--- src/rtl/adder_share_arbiter.sv ---
// Round-robin arbiter sharing one WIDTH-bit adder among N requesters.
// Fixed non-pipelined sequence IDLE -> EXEC -> DONE; operands latched at grant.
module adder_share_arbiter #(
    parameter int N     = 4,
    parameter int WIDTH = 24
) (
    input  logic                 i_clk,
    input  logic                 i_rst_n,
    input  logic [N-1:0]         i_req,
    input  logic [N*WIDTH-1:0]   i_op_a,
    input  logic [N*WIDTH-1:0]   i_op_b,
    output logic [N-1:0]         o_grant,
    output logic [N-1:0]         o_done,
    output logic [WIDTH-1:0]     o_sum,
    output logic                 o_carry_out,
    output logic                 o_busy
);

    localparam int PTR_W = (N > 1) ? $clog2(N) : 1;

    typedef enum logic [1:0] {
        S_IDLE,
        S_EXEC,
        S_DONE
    } state_t;

    state_t             r_state, w_state_nxt;
    logic [PTR_W-1:0]   r_ptr, w_ptr_nxt;
    logic [PTR_W-1:0]   r_idx, w_idx_nxt;
    logic [N-1:0]       r_grant, w_grant_nxt;
    logic [WIDTH-1:0]   r_a, w_a_nxt;
    logic [WIDTH-1:0]   r_b, w_b_nxt;
    logic [WIDTH-1:0]   r_sum, w_sum_nxt;
    logic               r_carry, w_carry_nxt;

    logic [PTR_W-1:0]   w_pick;
    logic [PTR_W-1:0]   w_scan;
    logic               w_found;
    int                 w_scan_int;
    logic [N-1:0]       w_onehot;
    logic [WIDTH-1:0]   w_sel_a;
    logic [WIDTH-1:0]   w_sel_b;
    logic [WIDTH:0]     w_add;

    // The shared adder only ever sees the latched operands.
    assign w_add = {1'b0, r_a} + {1'b0, r_b};

    always_comb begin
        w_found    = 1'b0;
        w_pick     = r_ptr;
        w_scan     = r_ptr;
        w_scan_int = 0;
        for (int k = 0; k < N; k++) begin
            w_scan_int = int'(r_ptr) + k;
            if (w_scan_int >= N) begin
                w_scan_int = w_scan_int - N;
            end
            w_scan = PTR_W'(w_scan_int);
            if (!w_found && i_req[w_scan]) begin
                w_found = 1'b1;
                w_pick  = w_scan;
            end
        end
    end

    always_comb begin
        w_onehot = '0;
        w_sel_a  = '0;
        w_sel_b  = '0;
        for (int i = 0; i < N; i++) begin
            if (w_pick == PTR_W'(i)) begin
                w_onehot[i] = 1'b1;
                w_sel_a     = i_op_a[i*WIDTH +: WIDTH];
                w_sel_b     = i_op_b[i*WIDTH +: WIDTH];
            end
        end
    end

    always_ff @(posedge i_clk or negedge i_rst_n) begin
        if (!i_rst_n) begin
            r_state <= S_IDLE;
            r_ptr   <= '0;
            r_idx   <= '0;
            r_grant <= '0;
            r_a     <= '0;
            r_b     <= '0;
            r_sum   <= '0;
            r_carry <= 1'b0;
        end else begin
            r_state <= w_state_nxt;
            r_ptr   <= w_ptr_nxt;
            r_idx   <= w_idx_nxt;
            r_grant <= w_grant_nxt;
            r_a     <= w_a_nxt;
            r_b     <= w_b_nxt;
            r_sum   <= w_sum_nxt;
            r_carry <= w_carry_nxt;
        end
    end

    always_comb begin
        w_state_nxt = r_state;
        w_ptr_nxt   = r_ptr;
        w_idx_nxt   = r_idx;
        w_grant_nxt = r_grant;
        w_a_nxt     = r_a;
        w_b_nxt     = r_b;
        w_sum_nxt   = r_sum;
        w_carry_nxt = r_carry;
        case (r_state)
            S_IDLE: begin
                if (w_found) begin
                    w_grant_nxt = w_onehot;
                    w_idx_nxt   = w_pick;
                    w_a_nxt     = w_sel_a;
                    w_b_nxt     = w_sel_b;
                    w_state_nxt = S_EXEC;
                end
            end
            S_EXEC: begin
                {w_carry_nxt, w_sum_nxt} = w_add;
                w_state_nxt = S_DONE;
            end
            S_DONE: begin
                w_grant_nxt = '0;
                w_ptr_nxt   = (r_idx == PTR_W'(N-1)) ? '0 : r_idx + 1'b1;
                w_state_nxt = S_IDLE;
            end
            default: begin
                w_grant_nxt = '0;
                w_state_nxt = S_IDLE;
            end
        endcase
    end

    // Done is derived from registered state only, so it cannot glitch on Req.
    assign o_done      = (r_state == S_DONE) ? r_grant : '0;
    assign o_grant     = r_grant;
    assign o_sum       = r_sum;
    assign o_carry_out = r_carry;
    assign o_busy      = (r_state != S_IDLE);

endmodule

--- config.mk ---
export PLATFORM = asap7
export DESIGN_NAME = adder_share_arbiter
export DESIGN_NICKNAME = d
export VERILOG_FILES = /design/src/rtl/adder_share_arbiter.sv
export SDC_FILE = /design/constraint.sdc
export NUM_CORES = 1
export LEC_CHECK = 0
export ABC_AREA = 1
export ABC_CLOCK_PERIOD_IN_PS = 310
export BUFFER_PORTS_ARGS = -buffer_cell BUFx2_ASAP7_75t_R
export CORE_ASPECT_RATIO = 1.75
export CORE_UTILIZATION = 30
export CORNER = BC
export CTS_BUF_LIST = BUFx8_ASAP7_75t_R BUFx16f_ASAP7_75t_R
export CTS_CLUSTER_SIZE = 40
export DETAILED_ROUTE_END_ITERATION = 10
export PLACE_DENSITY = 0.61
export SETUP_SLACK_MARGIN = 40.0
export SKIP_CTS_REPAIR_TIMING = 1
export SYNTH_ARGS = -nofsm -noshare
export SYNTH_HDL_FRONTEND = slang
export SYNTH_SLANG_ARGS = --single-unit
--- constraint.sdc ---
# times in ps, capacitances in fF
create_clock -name i_clk -period 310 [get_ports i_clk]
set_input_delay 62 -clock i_clk [delete_from_list [all_inputs] [get_ports i_clk]]
set_output_delay 62 -clock i_clk [all_outputs]
set_load 5 [all_outputs]
==> metrics.txt, run 1 <==
status finished clean; die area 479 µm²; gr usage total between 7 and 8%; critical path's slowest cell DFFASRHQNx1; share of post-route cells with drive strength above 1 33.5%; CP arrival 335 ps; WL final around 3100 µm; WP data required 339 ps; Num CTS Buffers 9; largest area contributor in the netlist DFFASRHQNx1; Initial Util 30.5%; Yosys warning total 1; dpl ws -8.69 ps; TritonRoute pass-1 iters 3; port bufs roughly 230; M2 WL ~1100 µm; Synth Flop Type DFFASRHQNx1; Clock Tree Root BUFx8; Seq/Total Area, Yosys 26.7%; Period Utilization, post-route a little over nine tenths; clock sink count slightly above 80; Synth cell types 35; final net count 1589; grt ovf 0; ranking of synthesized cells by area DFFASRHQNx1 (27%), NOR2x1 (15%), INVx1 (8.5%), AOI21x1 (8.3%), NAND2x1 (5.6%); DRC 0; worst hold path class primary input to async pin; clk slew on worst S/H paths 14 ps; FP Rows 96; final hold vios 0; r2r setup slk about 4.2 ps; slew margin rel. 67.2%; DR WL M3 1610 µm; M4 routed wirelength 247 µm; GPL Wtd Cong 0.559; Max Cap Violations 0; first-pass GRT wire length ~4700 µm; Crit Reg-Reg Endpoint r_a[16]; n_diodes 0; Async SR Flop Fraction 100%; top-count cell post-synth INVx1; Worst-Margin Slew 105 ps; core area 386 µm²; area of the mapped netlist about 120 µm²; Fin Setup TNS 0 ps; skew final 2.60 ps; worst r2r path cells 14; crit path kind flip-flop to flip-flop; Inst Count DP 1539; vias in the first global route 9151; syn avg cell area about 0.11 µm²; Die X 17.0 µm; post-synthesis register bit count 83; Min Clock Period, post-route 306 ps; worst r2r src r_ptr[0]; H-tree levels 3; IO Pins ~230; Peak Freq between 3 and 4 GHz; Skew-Pair Late Insertion Delay 43 ps; fin cells 1587; Post-Syn Instances 1041; Fill cells 2049; commonest cells in the netlist INVx1 (228), NOR2x1 (206), AOI21x1 (84); Worst Path Max Fanout 16; WL per Instance 1.98 µm; RSZ-0062 raised after global routing true; post-synth top area share 26.7%; largest net degree at the start of global routing 47; Largest stage delay, worst path 43 ps; Final WS setup 4.22 ps; Worst setup EP type flip-flop; startpoint types flip-flop; CTS tree done; critical-path cell list BUFx6f -> XOR2x2 -> OAI21x1 -> NAND2x2 -> NOR3x2 -> NAND2x2 -> NOR2x1 -> AOI21x1 -> BUFx6f -> NAND2x2 -> BUFx6f -> NOR2x1 -> NOR3x1 -> AOI21x1; Layout area overhead 27.8%; Initial DRC Count 82; DPL Wire Length approximately 2700 µm; die height 28.2 µm; Slew Limit Fails 0; Final setup viols 0; vias after detailed routing 9132; Antenna Nets Post-Route 0; post-route cell area 151 µm²; Via density 5.75; Bufs on Longest Clock Path 2; Placed Area 144 µm²
layer usage:
metal,vias to the layer above,share of wire [%],GRT usage (%)
M4,134,7.9,2.52
M2,4811,35,15.6
M7,-,0,0
M3,387,51,17.0
M6,0,0,0
M5,0,6.3,3.44
M1,3800,-,-
registers in the layout, summed over array words and instances (netlist names):
register and cells:
r_b 24, r_a 24, r_idx 2, r_ptr 2
o_grant 4, o_sum 24, o_carry_out 1, r_state 2
cell type report:
cell class	count	area [µm²]	area share (%)
tie cells	83	3.63	2.41
multi-input cells	689	73.7	48.9
clock inverters	4	0.292	0.194
well taps	192	5.60	3.72
repair buffers	293	23.7	15.7
flip-flops and latches	83	31.5	20.9
clock buffers	12	2.10	1.39
inverters	231	10.2	6.79
metrics by stage:
step | hold slack [ps] | util, %
detailed placement | 38.8 | 37.3
floorplan | 36.9 | -
global route | 22.3 | 39.0
CTS | 22.0 | 38.0
finish | 22.8 | 39.0
global placement | 38.5 | 37.3
kinds of logic after synthesis:
group | synth area share (%)
flip-flops | 26.7
AND/OR/NAND/NOR | 35.7
other | 0.0371
AO/OA/AOI/OAI | 20.6
XOR/XNOR | 4.90
adder cells (fa/ha/maj) | 0.730
buffers and inverters | 11.3
worst max-delay path: cells and delay by family, from the launching register on:
kind                      cells  cell delay [ps]
and+or+nand+nor               7              109
buffers and inverters         3               57
DFF                           1               43
AOI/OAI and AO/OA             3               38
xor gates and xnor gates      1               34
how the worst max path moves through the flow:
stage	start	to	slack, ps	cells past startpoint
2_1_floorplan	r_ptr[1]	r_b[22]	0.7	13
3_3_place_gp	i_req[1]	r_b[22]	-4	14
3_5_place_dp	r_ptr[0]	r_a[22]	-9	15
4_1_cts	r_ptr[0]	r_b[22]	-11	15
5_1_grt	r_ptr[0]	r_a[16]	-11	13
6_report	r_ptr[0]	r_a[16]	4	14
layout by cell type, fill, tap and decap left out:
| master | n |
|---|---|
| AND2x2 | 53 |
| AND2x4 | 3 |
| AND3x1 | 17 |
| AO21x1 | 54 |
| AO221x1 | 1 |
| AO22x1 | 2 |
| AO32x1 | 4 |
| AOI211x1 | 2 |
| AOI21x1 | 84 |
| AOI221x1 | 2 |
| AOI22x1 | 2 |
| BUFx10 | 3 |
| BUFx2 | 233 |
| BUFx3 | 37 |
| BUFx4f | 3 |
| BUFx6f | 17 |
| BUFx8 | 12 |
| DFFASRHQNx1 | 83 |
| FAx1 | 1 |
| INVx1 | 228 |
| INVx2 | 2 |
| INVx3 | 2 |
| INVx4 | 2 |
| INVx5 | 1 |
| MAJx2 | 5 |
| NAND2x1 | 72 |
| NAND2x2 | 9 |
| NAND3x1 | 21 |
| NOR2x1 | 201 |
| NOR2x2 | 6 |
| NOR3x1 | 39 |
| NOR3x2 | 1 |
| OA21x2 | 42 |
| OAI21x1 | 28 |
| OAI22x1 | 2 |
| OR3x1 | 1 |
| OR4x1 | 1 |
| TIEHIx1 | 83 |
| XNOR2x2 | 12 |
| XOR2x2 | 24 |
Power of run 1 is left out: the tool's default activity adds up to more than one toggle a clock period on the data nets, which glitch-free logic cannot reach.
==> inputs of run 2 (changes only) <==
--- a/config.mk
+++ b/config.mk
@@ -15,7 +15,6 @@
 export CTS_CLUSTER_SIZE = 40
 export DETAILED_ROUTE_END_ITERATION = 10
 export PLACE_DENSITY = 0.61
-export SETUP_SLACK_MARGIN = 40.0
 export SKIP_CTS_REPAIR_TIMING = 1
 export SYNTH_ARGS = -nofsm -noshare
 export SYNTH_HDL_FRONTEND = slang
==> metrics.txt, run 2 (synthesized netlist as in run 1, its figures left out) <==
DRC 0; largest net degree at the start of global routing 56; grt ovf 0; Worst Path Max Fanout 8; WL final 2930 µm; critical path endpoint r_b[5]; Top Family by Delay on Critical Path buffers and inverters; clk slew on worst S/H paths 15 ps; worst r2r path cells 16; Final setup viols 0; WP data required between 300 and 400 ps; core area 386 µm²; startpoint types flip-flop; skew final 3.95 ps; Worst setup EP type flip-flop; port bufs 231; GPL Wtd Cong 0.565; gr usage total roughly 7.5%; commonest cells after routing, fill and taps aside BUFx2 (231), INVx1 (228), NOR2x1 (203); vias in the first global route just under 9k; final net count around 1.6k; slew margin rel. 65.7%; CTS tree done; Min Clock Period, post-route ~310 ps; Clock Tree Root BUFx8; die height 28.2 µm; TritonRoute pass-1 iters 3; clock sink count 83; Initial DRC Count 82; FP Rows 96; Crit. Startpoint r_ptr[0]; Worst-Margin Slew roughly 110 ps; critical path depth in cells 16; Fin Setup TNS 0 ps; vias after detailed routing 8847; Slew Limit Fails 0; RSZ-0062 raised after global routing true; Initial Util 30.5%; status finished clean; commonest non-fill, non-tap cell in the layout BUFx2; DPL Wire Length 2540 µm; die area 479 µm²; Crit Reg-Reg Endpoint r_b[5]; Num CTS Buffers 9; Antenna Nets Post-Route 0; critical path's slowest cell DFFASRHQNx1; WL per Instance 1.86 µm; Via density 5.60; worst hold path class primary input to async pin; first-pass GRT wire length 4530 µm; Bufs on Longest Clock Path 2; IO Pins 232; Die X 17.0 µm; final core occ 38.6%; final hold vios 0; Skew-Pair Late Insertion Delay ~44 ps; crit path kind flip-flop to flip-flop; worst r2r src r_ptr[0]; worst path bufs/invs 5; Max Cap Violations 0; Peak Freq ~3.3 GHz; H-tree levels 3; n_diodes 0; Largest stage delay, worst path 43 ps; CP arrival around 340 ps; Layout area overhead 26.7%; Period Utilization, post-route between 90% and 100%; share of post-route cells with drive strength above 1 around 33%; critical-path cell list BUFx6f -> BUFx3 -> AND2x2 -> OAI21x1 -> NAND2x2 -> BUFx3 -> AOI21x1 -> OAI21x1 -> NAND2x1 -> AOI21x1 -> BUFx6f -> NAND2x2 -> BUFx6f -> NOR2x1 -> NOR3x1 -> AOI21x1; r2r setup slk 3 ps
## run 2: metal layers
layer	routed length, µm	track usage (%)	up-vias
M7	0	0	-
M6	0	0	0
M5	143	2.49	0
M4	269	3.19	105
M3	1500	15.8	393
M2	1020	14.9	4565
M1	-	-	3784
## run 2: how the worst min path moves through the flow
| stage | cells after the start | end | slack, ps |
|---|---|---|---|
| 6_report | 1 | r_a[18] | 28 |
| 5_1_grt | 1 | r_a[20] | 29 |
| 4_1_cts | 1 | r_a[16] | 28 |
| 3_5_place_dp | 1 | o_sum[21] | 38 |
| 3_3_place_gp | 1 | o_sum[21] | 38 |
| 2_1_floorplan | 1 | o_sum[15] | 37 |
## run 2: stage by stage
stage / instance area, µm² / instances / setup slack, ps / hold slack (ps)
5_1_grt: 149 / 1579 / -6.10 / 28.6
2_1_floorplan: 122 / 1123 / 0.167 / 36.9
4_1_cts: 147 / 1562 / -1.35 / 28.2
3_3_place_gp: 145 / 1546 / 4.03 / 38.3
3_5_place_dp: 145 / 1546 / -0.128 / 38.4
6_report: 149 / 1579 / 2.79 / 28.0
## run 2: final cells by class
cell class | count | area [µm²]
Clock buffer | 9 | 1.57
Clock inverter | 7 | 0.598
Fill cell | 2032 | 237
Inverter | 231 | 10.2
Multi-Input combinational cell | 689 | 73.2
Sequential cell | 83 | 31.5
Tap cell | 192 | 5.60
Tie cell | 83 | 3.63
Timing Repair Buffer | 285 | 23.0
Power of run 2 is left out for the same reason.
==> inputs of run 3 (changes only) <==
--- a/config.mk
+++ b/config.mk
@@ -7,14 +7,15 @@
 export LEC_CHECK = 0
 export ABC_AREA = 1
 export ABC_CLOCK_PERIOD_IN_PS = 310
-export BUFFER_PORTS_ARGS = -buffer_cell BUFx2_ASAP7_75t_R
 export CORE_ASPECT_RATIO = 1.75
 export CORE_UTILIZATION = 30
 export CORNER = BC
 export CTS_BUF_LIST = BUFx8_ASAP7_75t_R BUFx16f_ASAP7_75t_R
 export CTS_CLUSTER_SIZE = 40
 export DETAILED_ROUTE_END_ITERATION = 10
-export PLACE_DENSITY = 0.61
+export DONT_BUFFER_PORTS = 1
+export MAX_ROUTING_LAYER = M5
+export PLACE_DENSITY = 0.56
 export SKIP_CTS_REPAIR_TIMING = 1
 export SYNTH_ARGS = -nofsm -noshare
 export SYNTH_HDL_FRONTEND = slang
==> metrics.txt, run 3 (synthesized netlist as in run 1, its figures left out) <==
commonest non-fill, non-tap cell in the layout INVx1; gr usage total 9.64%; worst hold path class primary input to async pin; critical-path cell list BUFx3 -> XNOR2x2 -> NAND2x2 -> NAND2x2 -> NAND2x1 -> XOR2x2 -> NOR2x1 -> NOR2x2 -> OAI21x1 -> BUFx6f -> NOR2x1 -> NOR3x1 -> AOI21x1; Period Utilization, post-route a little over nine tenths; IO Pins 232; commonest cells after routing, fill and taps aside INVx1 (227), NOR2x1 (203), AOI21x1 (84); WL final 2950 µm; Slew Limit Fails 0; Fin Setup TNS 0 ps; Hold Slack 8.87 ps; clk slew on worst S/H paths about 15 ps; critical path's slowest cell DFFASRHQNx1; worst r2r path cells 13; Clock Tree Root BUFx8; Skew-Pair Late Insertion Delay 44 ps; Initial Util 30.5%; Initial DRC Count between 90 and 100; Via density 6.03; TritonRoute pass-1 iters 3; Num CTS Buffers 9; Antenna Nets Post-Route 0; Layout area overhead 13.0%; DRC 0; dpl ws -8.47 ps; die height 28.2 µm; Final setup viols 0; CP arrival 335 ps; Crit. Startpoint r_ptr[1]; Worst Path Max Fanout 8; final core occ 34.5%; H-tree levels 3; WP data required 339 ps; crit path kind flip-flop to flip-flop; status finished clean; Worst-Margin Slew 112 ps; Largest stage delay, worst path roughly 53 ps; Final WS setup 3.96 ps; Worst setup EP type flip-flop; RSZ-0062 raised after global routing true; share of post-route cells with drive strength above 1 20.1%; worst r2r src r_ptr[1]; slew margin rel. 64.9%; WL per Instance around 2.2 µm; final net count between 1k and 1.5k; GPL Wtd Cong 0.629; skew final around 4.1 ps; Peak Freq 3.27 GHz; vias in the first global route 8165; final hold vios 0; Bufs on Longest Clock Path 2; clock sink count 83; core area just under 400 µm²; port bufs 0; first-pass GRT wire length 4360 µm; Min Clock Period, post-route 306 ps; vias after detailed routing roughly 8.2k; largest net degree at the start of global routing 84; DPL Wire Length about 2500 µm; startpoint types flip-flop; Die X 17.0 µm; Max Cap Violations 0; CTS tree done; n_diodes 0; FP Rows 96; grt ovf 0; die area about 480 µm²
==> run 3: stage by stage <==
stage / cells / area [µm²]
detailed placement: 1313 / 128
floorplan: 1123 / 122
global route: 1355 / 133
CTS: 1329 / 130
global placement: 1313 / 128
finish: 1355 / 133
==> run 3: metal layers <==
layer	routed length, µm	vias to the layer above	global-route usage [%]
M3	1500	384	15.8
M1	-	3336	-
M4	230	122	2.70
M5	162	0	2.80
M2	1060	4327	14.7
M6	0	0	-
M7	0	-	-
==> run 3: worst max-delay path, delay by kind of cell (launching register included) <==
family	cells	cell delay, ps
AOI/OAI and AO/OA	2	35
DFF	1	53
and+or+nand+nor	7	87
buffers and inverters	2	44
xor gates and xnor gates	2	58
==> run 3: area by class of cell <==
cell class                      instances  area, µm²
Clock inverter                          7      0.612
Multi-Input combinational cell        689       73.4
Clock buffer                            9       1.57
Timing Repair Buffer                   61       6.65
Tie cell                               83       3.63
Fill cell                            1971        253
Tap cell                              192       5.60
Sequential cell                        83       31.5
Inverter                              231       10.2
==> run 3: worst paths after layout <==
kind / slack, ps / end
min reg2reg: 38 / o_sum[21]
min: 9 / r_b[21]
max in group asynchronous: 274 / r_b[6]
max reg2reg: 4 / r_a[18]
max: 4 / r_a[18]
min in group i_clk: 19 / r_b[2]
Power of run 3 is left out for the same reason.
